## config.mk

```make
export PLATFORM = ihp-sg13g2
export DESIGN_NAME = rlc_sram_reader
export DESIGN_NICKNAME = d
export VERILOG_FILES = /design/src/rtl/rlc_sram_reader.sv
export SDC_FILE = /design/constraint.sdc
export NUM_CORES = 1
export LEC_CHECK = 0
export BUFFER_PORTS_ARGS = -buffer_cell sg13g2_buf_1
export CAP_MARGIN = 20
export CORE_ASPECT_RATIO = 2
export CORE_UTILIZATION = 58
export DETAILED_ROUTE_END_ITERATION = 10
export GPL_ROUTABILITY_DRIVEN = 1
export PLACE_DENSITY = 0.85
export SYNTH_ARGS = -nofsm -noshare
export SYNTH_HDL_FRONTEND = slang
export SYNTH_SLANG_ARGS = --single-unit
```

## constraint.sdc

```tcl
create_clock -name clk -period 1.9 [get_ports clk]
set_input_delay 0 -clock clk [delete_from_list [all_inputs] [get_ports clk]]
set_output_delay 0 -clock clk [all_outputs]
set_load 0.03 [all_outputs]
```

## src/rtl/rlc_sram_reader.sv

```systemverilog
// RLC SRAM reader: fetches one packed 99-bit RLC word per block, unpacks it,
// counts live (R,L) pairs and streams the result over valid/ready.
//
// state | meaning
// IDLE  | waiting for start; start issues the read of address 0
// RUN   | issuing reads whenever the output buffer has room
// DRAIN | all reads issued; emptying the buffer
// DONE  | one-cycle done pulse, then back to IDLE
module rlc_sram_reader #(
    parameter int NUM_BLOCKS = 1729,
    parameter int ADDR_W     = 11,
    parameter int DATA_W     = 99,
    parameter int DEPTH      = 2
) (
    input  logic              clk,
    input  logic              srst,
    input  logic              start,
    output logic              sram_ren,
    output logic [ADDR_W-1:0] sram_raddr,
    input  logic [DATA_W-1:0] sram_rdata,
    output logic              out_valid,
    input  logic              out_ready,
    output logic [10:0]       out_dc,
    output logic [23:0]       out_r,
    output logic [31:0]       out_l,
    output logic [31:0]       out_f,
    output logic [3:0]        out_pairs,
    output logic [ADDR_W-1:0] out_idx,
    output logic              out_last,
    output logic              busy,
    output logic              done
);

    // One slot beyond DEPTH absorbs the word already inside the SRAM pipe
    // when the consumer stalls, so full throughput never risks overflow.
    localparam int SLOTS = DEPTH + 1;
    localparam int PTR_W = $clog2(SLOTS);
    localparam int CNT_W = $clog2(SLOTS + 1);
    localparam logic [ADDR_W-1:0] LAST_ADDR = ADDR_W'(NUM_BLOCKS - 1);

    typedef enum logic [1:0] {S_IDLE, S_RUN, S_DRAIN, S_DONE} state_t;

    typedef struct packed {
        logic [10:0]       dc;
        logic [23:0]       r;
        logic [31:0]       l;
        logic [31:0]       f;
        logic [3:0]        pairs;
        logic [ADDR_W-1:0] idx;
        logic              last;
    } entry_t;

    state_t            state_q, state_d;
    logic [ADDR_W-1:0] issue_cnt_q, issue_cnt_d;
    logic              ren_q, ren_d;
    logic [ADDR_W-1:0] raddr_q, raddr_d;
    logic              cap_q;
    logic [ADDR_W-1:0] cap_idx_q;
    entry_t            fifo_q [SLOTS];
    logic [PTR_W-1:0]  wr_ptr_q, rd_ptr_q;
    logic [CNT_W-1:0]  count_q;
    logic              push, pop, issue, room;
    logic [CNT_W:0]    occ_sum;
    entry_t            cap_entry, head;

    function automatic logic [3:0] count_pairs(input logic [31:0] f);
        logic [3:0] n;
        n = '0;
        for (int k = 0; k < 8; k++) begin
            n = n + {3'b000, |f[4*k +: 4]};
        end
        return n;
    endfunction

    function automatic logic [PTR_W-1:0] ptr_inc(input logic [PTR_W-1:0] p);
        return (p == PTR_W'(SLOTS - 1)) ? '0 : p + 1'b1;
    endfunction

    assign out_valid = (count_q != '0);
    assign pop       = out_valid & out_ready;
    assign push      = cap_q;
    assign occ_sum   = {1'b0, count_q} + {{CNT_W{1'b0}}, ~ren_q} - {{CNT_W{1'b0}}, pop};
    assign room      = (occ_sum < (CNT_W + 1)'(DEPTH));

    always_ff @(posedge clk) begin
        if (srst) state_q <= S_IDLE;
        else      state_q <= state_d;
    end

    always_comb begin
        state_d = state_q;
        case (state_q)
            S_IDLE:  if (start) state_d = (LAST_ADDR == '0) ? S_DRAIN : S_RUN;
            S_RUN:   if (room && issue_cnt_q == LAST_ADDR) state_d = S_DRAIN;
            S_DRAIN: if (pop && head.last && count_q == CNT_W'(1) && !cap_q && ren_q)
                         state_d = S_DONE;
            S_DONE:  state_d = S_IDLE;
            default: state_d = S_IDLE;
        endcase
    end

    always_comb begin
        issue       = 1'b0;
        issue_cnt_d = issue_cnt_q;
        raddr_d     = raddr_q;
        busy        = 1'b0;
        done        = 1'b0;
        case (state_q)
            S_IDLE: begin
                if (start) begin
                    issue       = 1'b1;
                    raddr_d     = '0;
                    issue_cnt_d = ADDR_W'(1);
                end
            end
            S_RUN: begin
                busy = 1'b1;
                if (room) begin
                    issue       = 1'b1;
                    raddr_d     = issue_cnt_q;
                    issue_cnt_d = issue_cnt_q + 1'b1;
                end
            end
            S_DRAIN: busy = 1'b1;
            S_DONE:  done = 1'b1;
            default: ;
        endcase
        ren_d = ~issue;
    end

    always_ff @(posedge clk) begin
        if (srst) begin
            ren_q       <= 1'b1;
            raddr_q     <= '0;
            issue_cnt_q <= '0;
            cap_q       <= 1'b0;
            cap_idx_q   <= '0;
            wr_ptr_q    <= '0;
            rd_ptr_q    <= '0;
            count_q     <= '0;
        end else begin
            ren_q       <= ren_d;
            raddr_q     <= raddr_d;
            issue_cnt_q <= issue_cnt_d;
            cap_q       <= ~ren_q;
            cap_idx_q   <= raddr_q;
            if (push) wr_ptr_q <= ptr_inc(wr_ptr_q);
            if (pop)  rd_ptr_q <= ptr_inc(rd_ptr_q);
            count_q     <= count_q + CNT_W'(push) - CNT_W'(pop);
        end
    end

    always_comb begin
        cap_entry.dc    = sram_rdata[98:88];
        cap_entry.r     = sram_rdata[87:64];
        cap_entry.l     = sram_rdata[63:32];
        cap_entry.f     = sram_rdata[31:0];
        cap_entry.pairs = count_pairs(sram_rdata[31:0]);
        cap_entry.idx   = cap_idx_q;
        cap_entry.last  = (cap_idx_q == LAST_ADDR);
    end

    always_ff @(posedge clk) begin
        if (push) fifo_q[wr_ptr_q] <= cap_entry;
    end

    assign head       = out_valid ? fifo_q[rd_ptr_q] : '0;
    assign out_dc     = head.dc;
    assign out_r      = head.r;
    assign out_l      = head.l;
    assign out_f      = head.f;
    assign out_pairs  = head.pairs;
    assign out_idx    = head.idx;
    assign out_last   = head.last;
    assign sram_ren   = ren_q;
    assign sram_raddr = raddr_q;

endmodule

```

==> results.json, run 1 <==
{
  "grt.overflow.total": 0,
  "area_growth_pct": 26.7,
  "fin_crit_sh_pct": 91.7,
  "via_count": 15000,
  "drive_gt1_share_pct": 3.65,
  "antenna_cells": 0,
  "synth-main-ff-cell": "dfrbpq_1",
  "cts-root-buf": "buf_16",
  "dp_slack_ns": 0.423,
  "worst_slew_margin_rel_pct": 78.1,
  "grt_pass1_wl_um": 110000,
  "gp_congestion": 0.526,
  "yosysSeqAreaShare_pct": 56.5,
  "drc_errors": 0,
  "clkLatencyLatePin_ns": 0.28,
  "synthCells": 1708,
  "synthMuxAreaShare_pct": 18.0,
  "synthDistinctLibCells": 34,
  "via_per_inst": 5.96,
  "p_leak_nw": 1270,
  "final_common_cell": "buf_1",
  "ant_nets": 0,
  "cp.arrival_ns": 1.74,
  "worstHoldPathType": "in2reg",
  "yosys.area_share.simple_pct": 12.4,
  "power_w": 0.0245,
  "final_cell_mix": "buf_1, tiehi, dfrbpq_1",
  "power.density_nw_per_um2": 571,
  "h-tree-depth": 3,
  "fp-row-count": 89,
  "drv_fanout": 0,
  "grt_max_degree": 9,
  "netlist_area_um2": 33800,
  "finalMaxSlewViolations": 0,
  "cts_setup_buffers": 0,
  "n_tap_cell": 0,
  "clk_pin_slew_ns": 0.02,
  "num-fill-cells": 2161,
  "fmax_ghz": 0.574,
  "end_kind": "output pin",
  "dpl.hpwl_um": 50100,
  "cts_buffer_depth": 3,
  "finClkSkew_ns": 0.00561,
  "clock_sinks": 390,
  "antenna_found_initial": 0,
  "start_kind": "flip-flop",
  "synth_comb_area_leader": "multiplexers",
  "synth_xor_area_share_pct": 0.430,
  "ios": 233,
  "track_usage_pct": 12.2,
  "die_height_um": 376,
  "nNetsFinal": 2615,
  "dieArea_um2": 77400,
  "synth_top_area_share_pct": 56.5,
  "synth_largest_area_cell": "dfrbpq_1",
  "hold_viol_final": 0,
  "status": "completed",
  "grt_pass1_vias": 15100,
  "first_pass_iters": 5,
  "ir_worst_vdd_mv": 8.27,
  "setup_viol": 0,
  "cts_buffers": 58,
  "drv_cap": 0,
  "worst_pin_slew_ns": 0.550,
  "dpl_cell_area_um2": 38200,
  "die_w_um": 206,
  "netlist_top_cells_area": "dfrbpq_1, mux2_1, a21oi_1, nand2_1, nand2b_1",
  "design_area_um2": 42800,
  "io_buffers": 232,
  "tns_ns": 0,
  "fin_crit_ns": 1.74,
  "ff_latch_area_um2": 19100,
  "rsz0062_at_grt": "false",
  "drt_iter0_drc": 933,
  "critical_path_class": "reg2out",
  "start_util_pct": 58.9,
  "multi_input_area_um2": 13100,
  "crit_fanout": 8,
  "ys_ff_latch": 390,
  "cts_tree": "built",
  "coreArea_um2": 57300,
  "synth_compound_area_share_pct": 8.04,
  "cp_data_required_time_ns": 1.90,
  "wirelength_um": 72100,
  "yosys_warnings": 1,
  "synth_area_per_cell_um2": 19.8,
  "worst_slack_ns": 0.158,
  "post_drt_wl_per_cell_um": 28.6
}
-- critical path, cell delays in order (launching register included) --
cell,delay (ns)
dfrbpq_1,0.23
nor2_1,0.46
buf_1,0.30
buf_1,0.22
nor2_1,0.10
buf_1,0.15
-- cell type report --
type                       instances  area share [%]
sequential                       390            44.6
multi-input combinational       1144            30.7
timing repair buffer             517            11.0
clock buffer                      65            6.89
tie                              390            6.61
inverter                          11           0.140
clock inverter                     1          0.0170
-- state kept, by name, indices dropped and copies added, names as in the netlist, named ones only --
name	cells
cap_idx_q	11
rd_ptr_q	2
state_q	2
wr_ptr_q	2
fifo_q	345
count_q	2
issue_cnt_q	11
sram_ren	1
cap_q	1
sram_raddr	11
-- metrics by stage --
step | util (%) | instances | hold slack, ns
floorplan | - | 2097 | 0.129
global placement | 66.7 | 2352 | 0.217
detailed placement | 66.7 | 2352 | 0.225
CTS | 74.7 | 2518 | 0.0148
global route | 74.7 | 2518 | 0.0292
finish | 74.7 | 2518 | 0.0515
-- routing by layer --
layer   wire, um  vias up  GRT usage (%)
Metal1         -     7379              -
Metal2     41500     7075           34.4
Metal3     26700      556           15.5
Metal4      3800        6          0.755
Metal5        34        -              0
-- cell usage after synthesis (9+ instances only) --
cell,n
nand3_1,15
dfrbpq_1,390
nor2b_1,21
nand2b_1,122
buf_8,10
buf_2,24
inv_1,11
buf_1,119
a21oi_1,253
o21ai_1,25
mux2_1,334
nand2_1,156
nor3_1,9
nor2_1,145
-- timing repair --
item	4_1_cts	5_1_grt
gates resized for setup	0	3
endpoints found under the hold margin	296	0
hold buffers	100	0
setup endpoints to repair	0	9
-- final timing paths --
path	from	endpoint	depth (start not counted)	slack, ns
min reg2reg	sram_raddr[4]	cap_idx_q[4]	1	0.28
max	count_q[1]	out_l[29]	5	0.16
max reg2reg	cap_q	fifo_q[0][100]	6	0.41
min	srst	cap_idx_q[0]	3	0.05
-- report_power, final --
group,switching [W],internal (W)
Combinational,0.00142,0.00154
Sequential,0.000695,0.0134
Clock,0.00245,0.00497
-- cells by family (layout without fill, tap and decap cells) --
family          Yosys count  count (layout)
simple gates            505             505
flops                   390             390
mux                     335             335
compound gates          294             294
buf+inv                 173             594
xor+xnor                 10              10
other cells               1             390
No activity file was read; power rests on OpenSTA's default activity.
==> inputs of run 2 (changes only) <==
--- a/config.mk
+++ b/config.mk
@@ -8,10 +8,10 @@
 export BUFFER_PORTS_ARGS = -buffer_cell sg13g2_buf_1
 export CAP_MARGIN = 20
 export CORE_ASPECT_RATIO = 2
-export CORE_UTILIZATION = 58
+export CORE_UTILIZATION = 53
 export DETAILED_ROUTE_END_ITERATION = 10
 export GPL_ROUTABILITY_DRIVEN = 1
-export PLACE_DENSITY = 0.85
+export PLACE_DENSITY = 0.82
 export SYNTH_ARGS = -nofsm -noshare
 export SYNTH_HDL_FRONTEND = slang
 export SYNTH_SLANG_ARGS = --single-unit
==> constraint.sdc (replaced) <==
create_clock -name clk -period 1.4 [get_ports clk]
set_input_delay 0 -clock clk [delete_from_list [all_inputs] [get_ports clk]]
set_output_delay 0 -clock clk [all_outputs]
set_load 0.03 [all_outputs]
==> run 2 against run 1 <==
Net effect:
- total power grew 36%
- clock-buffer cell count is the same
- flip-flop and latch count is the same
- largest cell class unchanged
==> results.json, run 2 (synthesis gave the netlist of run 1 again) <==
{
  "grt_pass1_wl_um": 108000,
  "pwr-share-clk_pct": 30.2,
  "start_util_pct": 53.4,
  "via_per_inst": 5.73,
  "dpl_cell_area_um2": 38800,
  "power.density_nw_per_um2": 758,
  "path_cells": "buf_1 > dlygate4sd3_1 > buf_1 > nor4_2 > a21oi_1 > a21o_2 > o21ai_1 > a221oi_1 > mux2_1",
  "first_pass_iters": 6,
  "top_register": "fifo_q",
  "hold_viol_final": 0,
  "fmax_ghz": 0.735,
  "worst_pin_slew_ns": 0.365,
  "crit_family": "buffers and inverters",
  "antenna_found_initial": 0,
  "gp_congestion": 0.527,
  "io_buffers": 232,
  "p_leak_nw": 1580,
  "h-tree-depth": 3,
  "wirelength_um": 70700,
  "post_drt_wl_per_cell_um": 27.7,
  "grt.overflow.total": 0,
  "fin_crit_sh_pct": 97.2,
  "cts-root-buf": "buf_16",
  "grt_pass1_vias": 14900,
  "cts_buffer_depth": 3,
  "area_growth_pct": 30.0,
  "fp-row-count": 94,
  "p_int_w": 0.0271,
  "antenna_cells": 0,
  "fin_crit_ns": 1.36,
  "clkLatencyLatePin_ns": 0.28,
  "die_w_um": 214,
  "finClkSkew_ns": 0.00580,
  "ios": 233,
  "n_tap_cell": 0,
  "setup_viol": 0,
  "drv_fanout": 0,
  "track_usage_pct": 10.9,
  "tns_ns": 0,
  "worstHoldPathType": "in2reg",
  "final_cell_mix": "tiehi, dfrbpq_1, mux2_1",
  "cts_buffers": 58,
  "cp_slowest_stage_delay_ns": 0.38,
  "netSwitchingFraction_pct": 18.6,
  "worst_slew_margin_rel_pct": 85.5,
  "drc_errors": 0,
  "power_frac_comb_pct": 12.4,
  "drt_iter0_drc": 799,
  "end_kind": "flip-flop",
  "nNetsFinal": 2650,
  "finalMaxSlewViolations": 0,
  "slowest_stage": "dlygate4sd3_1",
  "ant_nets": 0,
  "status": "completed",
  "dieArea_um2": 83700,
  "die_height_um": 392,
  "cts_tree": "built",
  "drv_cap": 0,
  "via_count": 14600,
  "cp.arrival_ns": 1.52,
  "dpl.hpwl_um": 50600,
  "critical_path_class": "in2reg",
  "design_area_um2": 43900,
  "ir_worst_vdd_mv": 12.1,
  "p_seq_share_pct": 57.3,
  "coreArea_um2": 63300,
  "cp_data_required_time_ns": 1.56,
  "final_common_cell": "tiehi",
  "holdWs_ns": 0.0458,
  "clock_sinks": 390,
  "grt_max_degree": 9,
  "largest_reg_flops": 345,
  "p_sw_w": 0.00620,
  "critPathBufInv": 3,
  "crit_fanout": 5,
  "start_kind": "input pin",
  "rsz0062_at_grt": "true",
  "drive_gt1_share_pct": 12.1,
  "cp_common_cell": "buf_1",
  "clk_pin_slew_ns": 0.03
}
[run 2: cell types whose count changed in the layout (fill, tap and decap cells not counted), sizes merged]
cell and change:
dlygate4sd3 -12, buf +45, dlygate4sd2 +2
[run 2: area by class of cell]
class                   instances  area, um2
tie cells                     390       2830
flip-flops and latches        390      19100
clock inverters                 1       7.26
fillers                      2662      19400
inverters                      11       59.9
multi-input cells            1144      13400
clock buffers                  65       2950
repair buffers                552       5600
[run 2: final timing paths]
check / startpoint / slack, ns / to / cells past startpoint
setup / recovery: sram_rdata[22] / 0.04 / fifo_q[2][14] / 9
hold / removal: sram_rdata[25] / 0.05 / fifo_q[1][41] / 3
setup reg to reg: issue_cnt_q[1] / 0.09 / issue_cnt_q[10] / 6
hold reg to reg: sram_raddr[3] / 0.28 / cap_idx_q[3] / 1
[run 2: per-stage QoR]
step | instances | utilization (%) | setup WS [ns] | total power, W
2_1_floorplan | 2097 | - | 0.144 | 0.0217
3_3_place_gp | 2398 | 61.4 | 0.0652 | 0.0226
3_5_place_dp | 2398 | 61.4 | 0.0236 | 0.0228
4_1_cts | 2554 | 68.6 | -0.00339 | 0.0331
5_1_grt | 2553 | 69.4 | -0.0397 | 0.0343
6_report | 2553 | 69.4 | 0.0387 | 0.0333
[run 2: repair_timing]
| action | 4_1_cts | 5_1_grt |
|---|---|---|
| resized for setup | 54 | 164 |
| pin swaps | 0 | 11 |
| setup endpoints to repair | 106 | 124 |
| hold buffers | 90 | 0 |
| setup buffers | 0 | 6 |
| endpoints found under the hold margin | 263 | 0 |
[run 2: routing by layer]
metal	wire length (um)	track usage (%)	vias up	share of wire (%)
Metal1	-	-	7440	-
Metal2	41100	30.1	6743	58
Metal4	3090	0.377	0	4.4
Metal5	0	0	-	0
Metal3	26500	14.6	441	37
[run 2: power groups by stage]
stage               Combinational (W)  Sequential [W]  Clock [W]
global route                  0.00454          0.0193     0.0105
CTS                           0.00394          0.0191     0.0101
global placement              0.00356          0.0190          0
floorplan                     0.00288          0.0188          0
detailed placement            0.00368          0.0192          0
finish                        0.00415          0.0191     0.0101
[run 2: tightest hold or removal path, cell delays in order]
cell and delay [ns]:
buf_1 0.07, buf_1 0.10, mux2_1 0.12
==> inputs of run 3 (changes only) <==
--- a/config.mk
+++ b/config.mk
@@ -11,6 +11,7 @@
 export CORE_UTILIZATION = 53
 export DETAILED_ROUTE_END_ITERATION = 10
 export GPL_ROUTABILITY_DRIVEN = 1
+export MAX_ROUTING_LAYER = Metal4
 export PLACE_DENSITY = 0.82
 export SYNTH_ARGS = -nofsm -noshare
 export SYNTH_HDL_FRONTEND = slang
==> run 3 against run 2 <==
Net effect:
- clock skew down 0.0017 ns
- highest routed layer unchanged
- sequential power about the same
- critical path depth stayed put
- global-route usage up 4.1 points
- critical endpoint unchanged
- largest power group unchanged
- non-clock buffer count decreased by 1
==> results.json, run 3 (synthesis gave the netlist of run 1 again) <==
{
  "holdWs_ns": 0.0430,
  "n_tap_cell": 0,
  "cts_buffer_depth": 3,
  "io_buffers": 232,
  "crit_fanout": 5,
  "cp_data_required_time_ns": 1.56,
  "netSwitchingFraction_pct": 18.6,
  "worst_slack_ns": 0.0403,
  "start_kind": "input pin",
  "fmax_ghz": 0.735,
  "worst_pin_slew_ns": 0.361,
  "antenna_found_initial": 0,
  "clk_pin_slew_ns": 0.02,
  "gp_congestion": 0.655,
  "drc_errors": 0,
  "ios": 233,
  "fin_crit_ns": 1.36,
  "track_usage_pct": 15.0,
  "cts-root-buf": "buf_16",
  "drt_iter0_drc": 855,
  "wirelength_um": 70600,
  "finalMaxSlewViolations": 0,
  "power.density_nw_per_um2": 759,
  "h-tree-depth": 3,
  "status": "completed",
  "dieArea_um2": 83700,
  "clkLatencyLatePin_ns": 0.28,
  "critical_path_class": "in2reg",
  "coreArea_um2": 63300,
  "dp_cells": 2398,
  "worstHoldPathType": "in2reg",
  "drv_cap": 0,
  "cp.arrival_ns": 1.52,
  "p_seq_share_pct": 57.3,
  "power_frac_comb_pct": 12.5,
  "fp-row-count": 94,
  "pwr-share-clk_pct": 30.2,
  "nNetsFinal": 2649,
  "via_per_inst": 5.74,
  "ir_worst_vdd_mv": 12.0,
  "end_kind": "flip-flop",
  "top_register": "fifo_q",
  "p_leak_nw": 1580,
  "design_area_um2": 43900,
  "finClkSkew_ns": 0.00409,
  "drv_fanout": 0,
  "final_common_cell": "tiehi",
  "grt_pass1_wl_um": 108000,
  "setup_viol": 0,
  "cts_tree": "built",
  "via_count": 14700,
  "largest_reg_flops": 345,
  "start_util_pct": 53.4,
  "rsz0062_at_grt": "true",
  "worst_slew_margin_rel_pct": 85.6,
  "fin_crit_sh_pct": 97.1,
  "num-fill-cells": 2664,
  "clock_sinks": 390,
  "dpl_cell_area_um2": 38800,
  "hold_viol_final": 0,
  "dpl.hpwl_um": 50600,
  "drive_gt1_share_pct": 12.0,
  "p_int_w": 0.0271,
  "die_w_um": 214,
  "first_pass_iters": 5,
  "antenna_cells": 0,
  "p_sw_w": 0.00620,
  "grt_max_degree": 9,
  "final_cell_mix": "tiehi, dfrbpq_1, mux2_1",
  "area_growth_pct": 30.0,
  "cts_buffers": 58,
  "ant_nets": 0,
  "instances_no_fill": 2552,
  "grt.overflow.total": 0,
  "die_height_um": 392,
  "grt_pass1_vias": 15100,
  "post_drt_wl_per_cell_um": 27.7,
  "dp_slack_ns": 0.0236
}
run 3: path summary, 6_finish.rpt:
| kind | depth (start not counted) | start | to | slack (ns) |
|---|---|---|---|---|
| worst max-delay path | 9 | sram_rdata[22] | fifo_q[2][14] | 0.04 |
| worst min-delay path | 3 | sram_rdata[14] | fifo_q[2][30] | 0.04 |
| worst max register to register | 7 | issue_cnt_q[1] | issue_cnt_q[10] | 0.09 |
| worst min register to register | 1 | sram_raddr[3] | cap_idx_q[3] | 0.28 |
run 3: area by class of cell:
cell class	instances	area (um2)	share of cell area [%]
timing repair buffer	551	5600	12.7
multi-input combinational	1144	13400	30.4
clock buffer	65	2950	6.71
tie	390	2830	6.45
sequential	390	19100	43.5
inverter	11	59.9	0.136
clock inverter	1	7.26	0.0165
run 3: worst max-delay path: stages:
cell and delay (ns):
buf_1 0.07, dlygate4sd3_1 0.38, buf_1 0.11, nor4_2 0.27
a21oi_1 0.12, a21o_2 0.17, and2_1 0.09, a221oi_1 0.16
mux2_1 0.16
run 3: per-stage QoR:
stage | TNS, ns | utilization (%) | total power (W)
floorplan | 0 | - | 0.0217
global placement | 0 | 61.4 | 0.0226
finish | 0 | 69.4 | 0.0333
global route | -0.194 | 69.4 | 0.0343
CTS | -0.00339 | 68.6 | 0.0331
detailed placement | 0 | 61.4 | 0.0228
run 3: power groups by stage:
stage	Sequential, W	Combinational [W]	Clock [W]
finish	0.0191	0.00415	0.0101
global route	0.0193	0.00454	0.0105
CTS	0.0191	0.00394	0.0101
detailed placement	0.0192	0.00368	0
global placement	0.0190	0.00356	0
floorplan	0.0188	0.00288	0
run 3: metal layers:
layer   up-vias  GRT usage (%)  wire (um)
Metal5        -              -          0
Metal4        0          0.501       2820
Metal3      442           14.6      26700
Metal2     6774           30.1      41100
Metal1     7436              -          -
run 3: what timing repair did:
item	CTS	global route
pin swaps	0	11
hold buffers	90	0
setup endpoints to repair	106	125
resized for setup	54	162
setup buffers	0	5
endpoints found under the hold margin	263	0
gates cloned	0	0
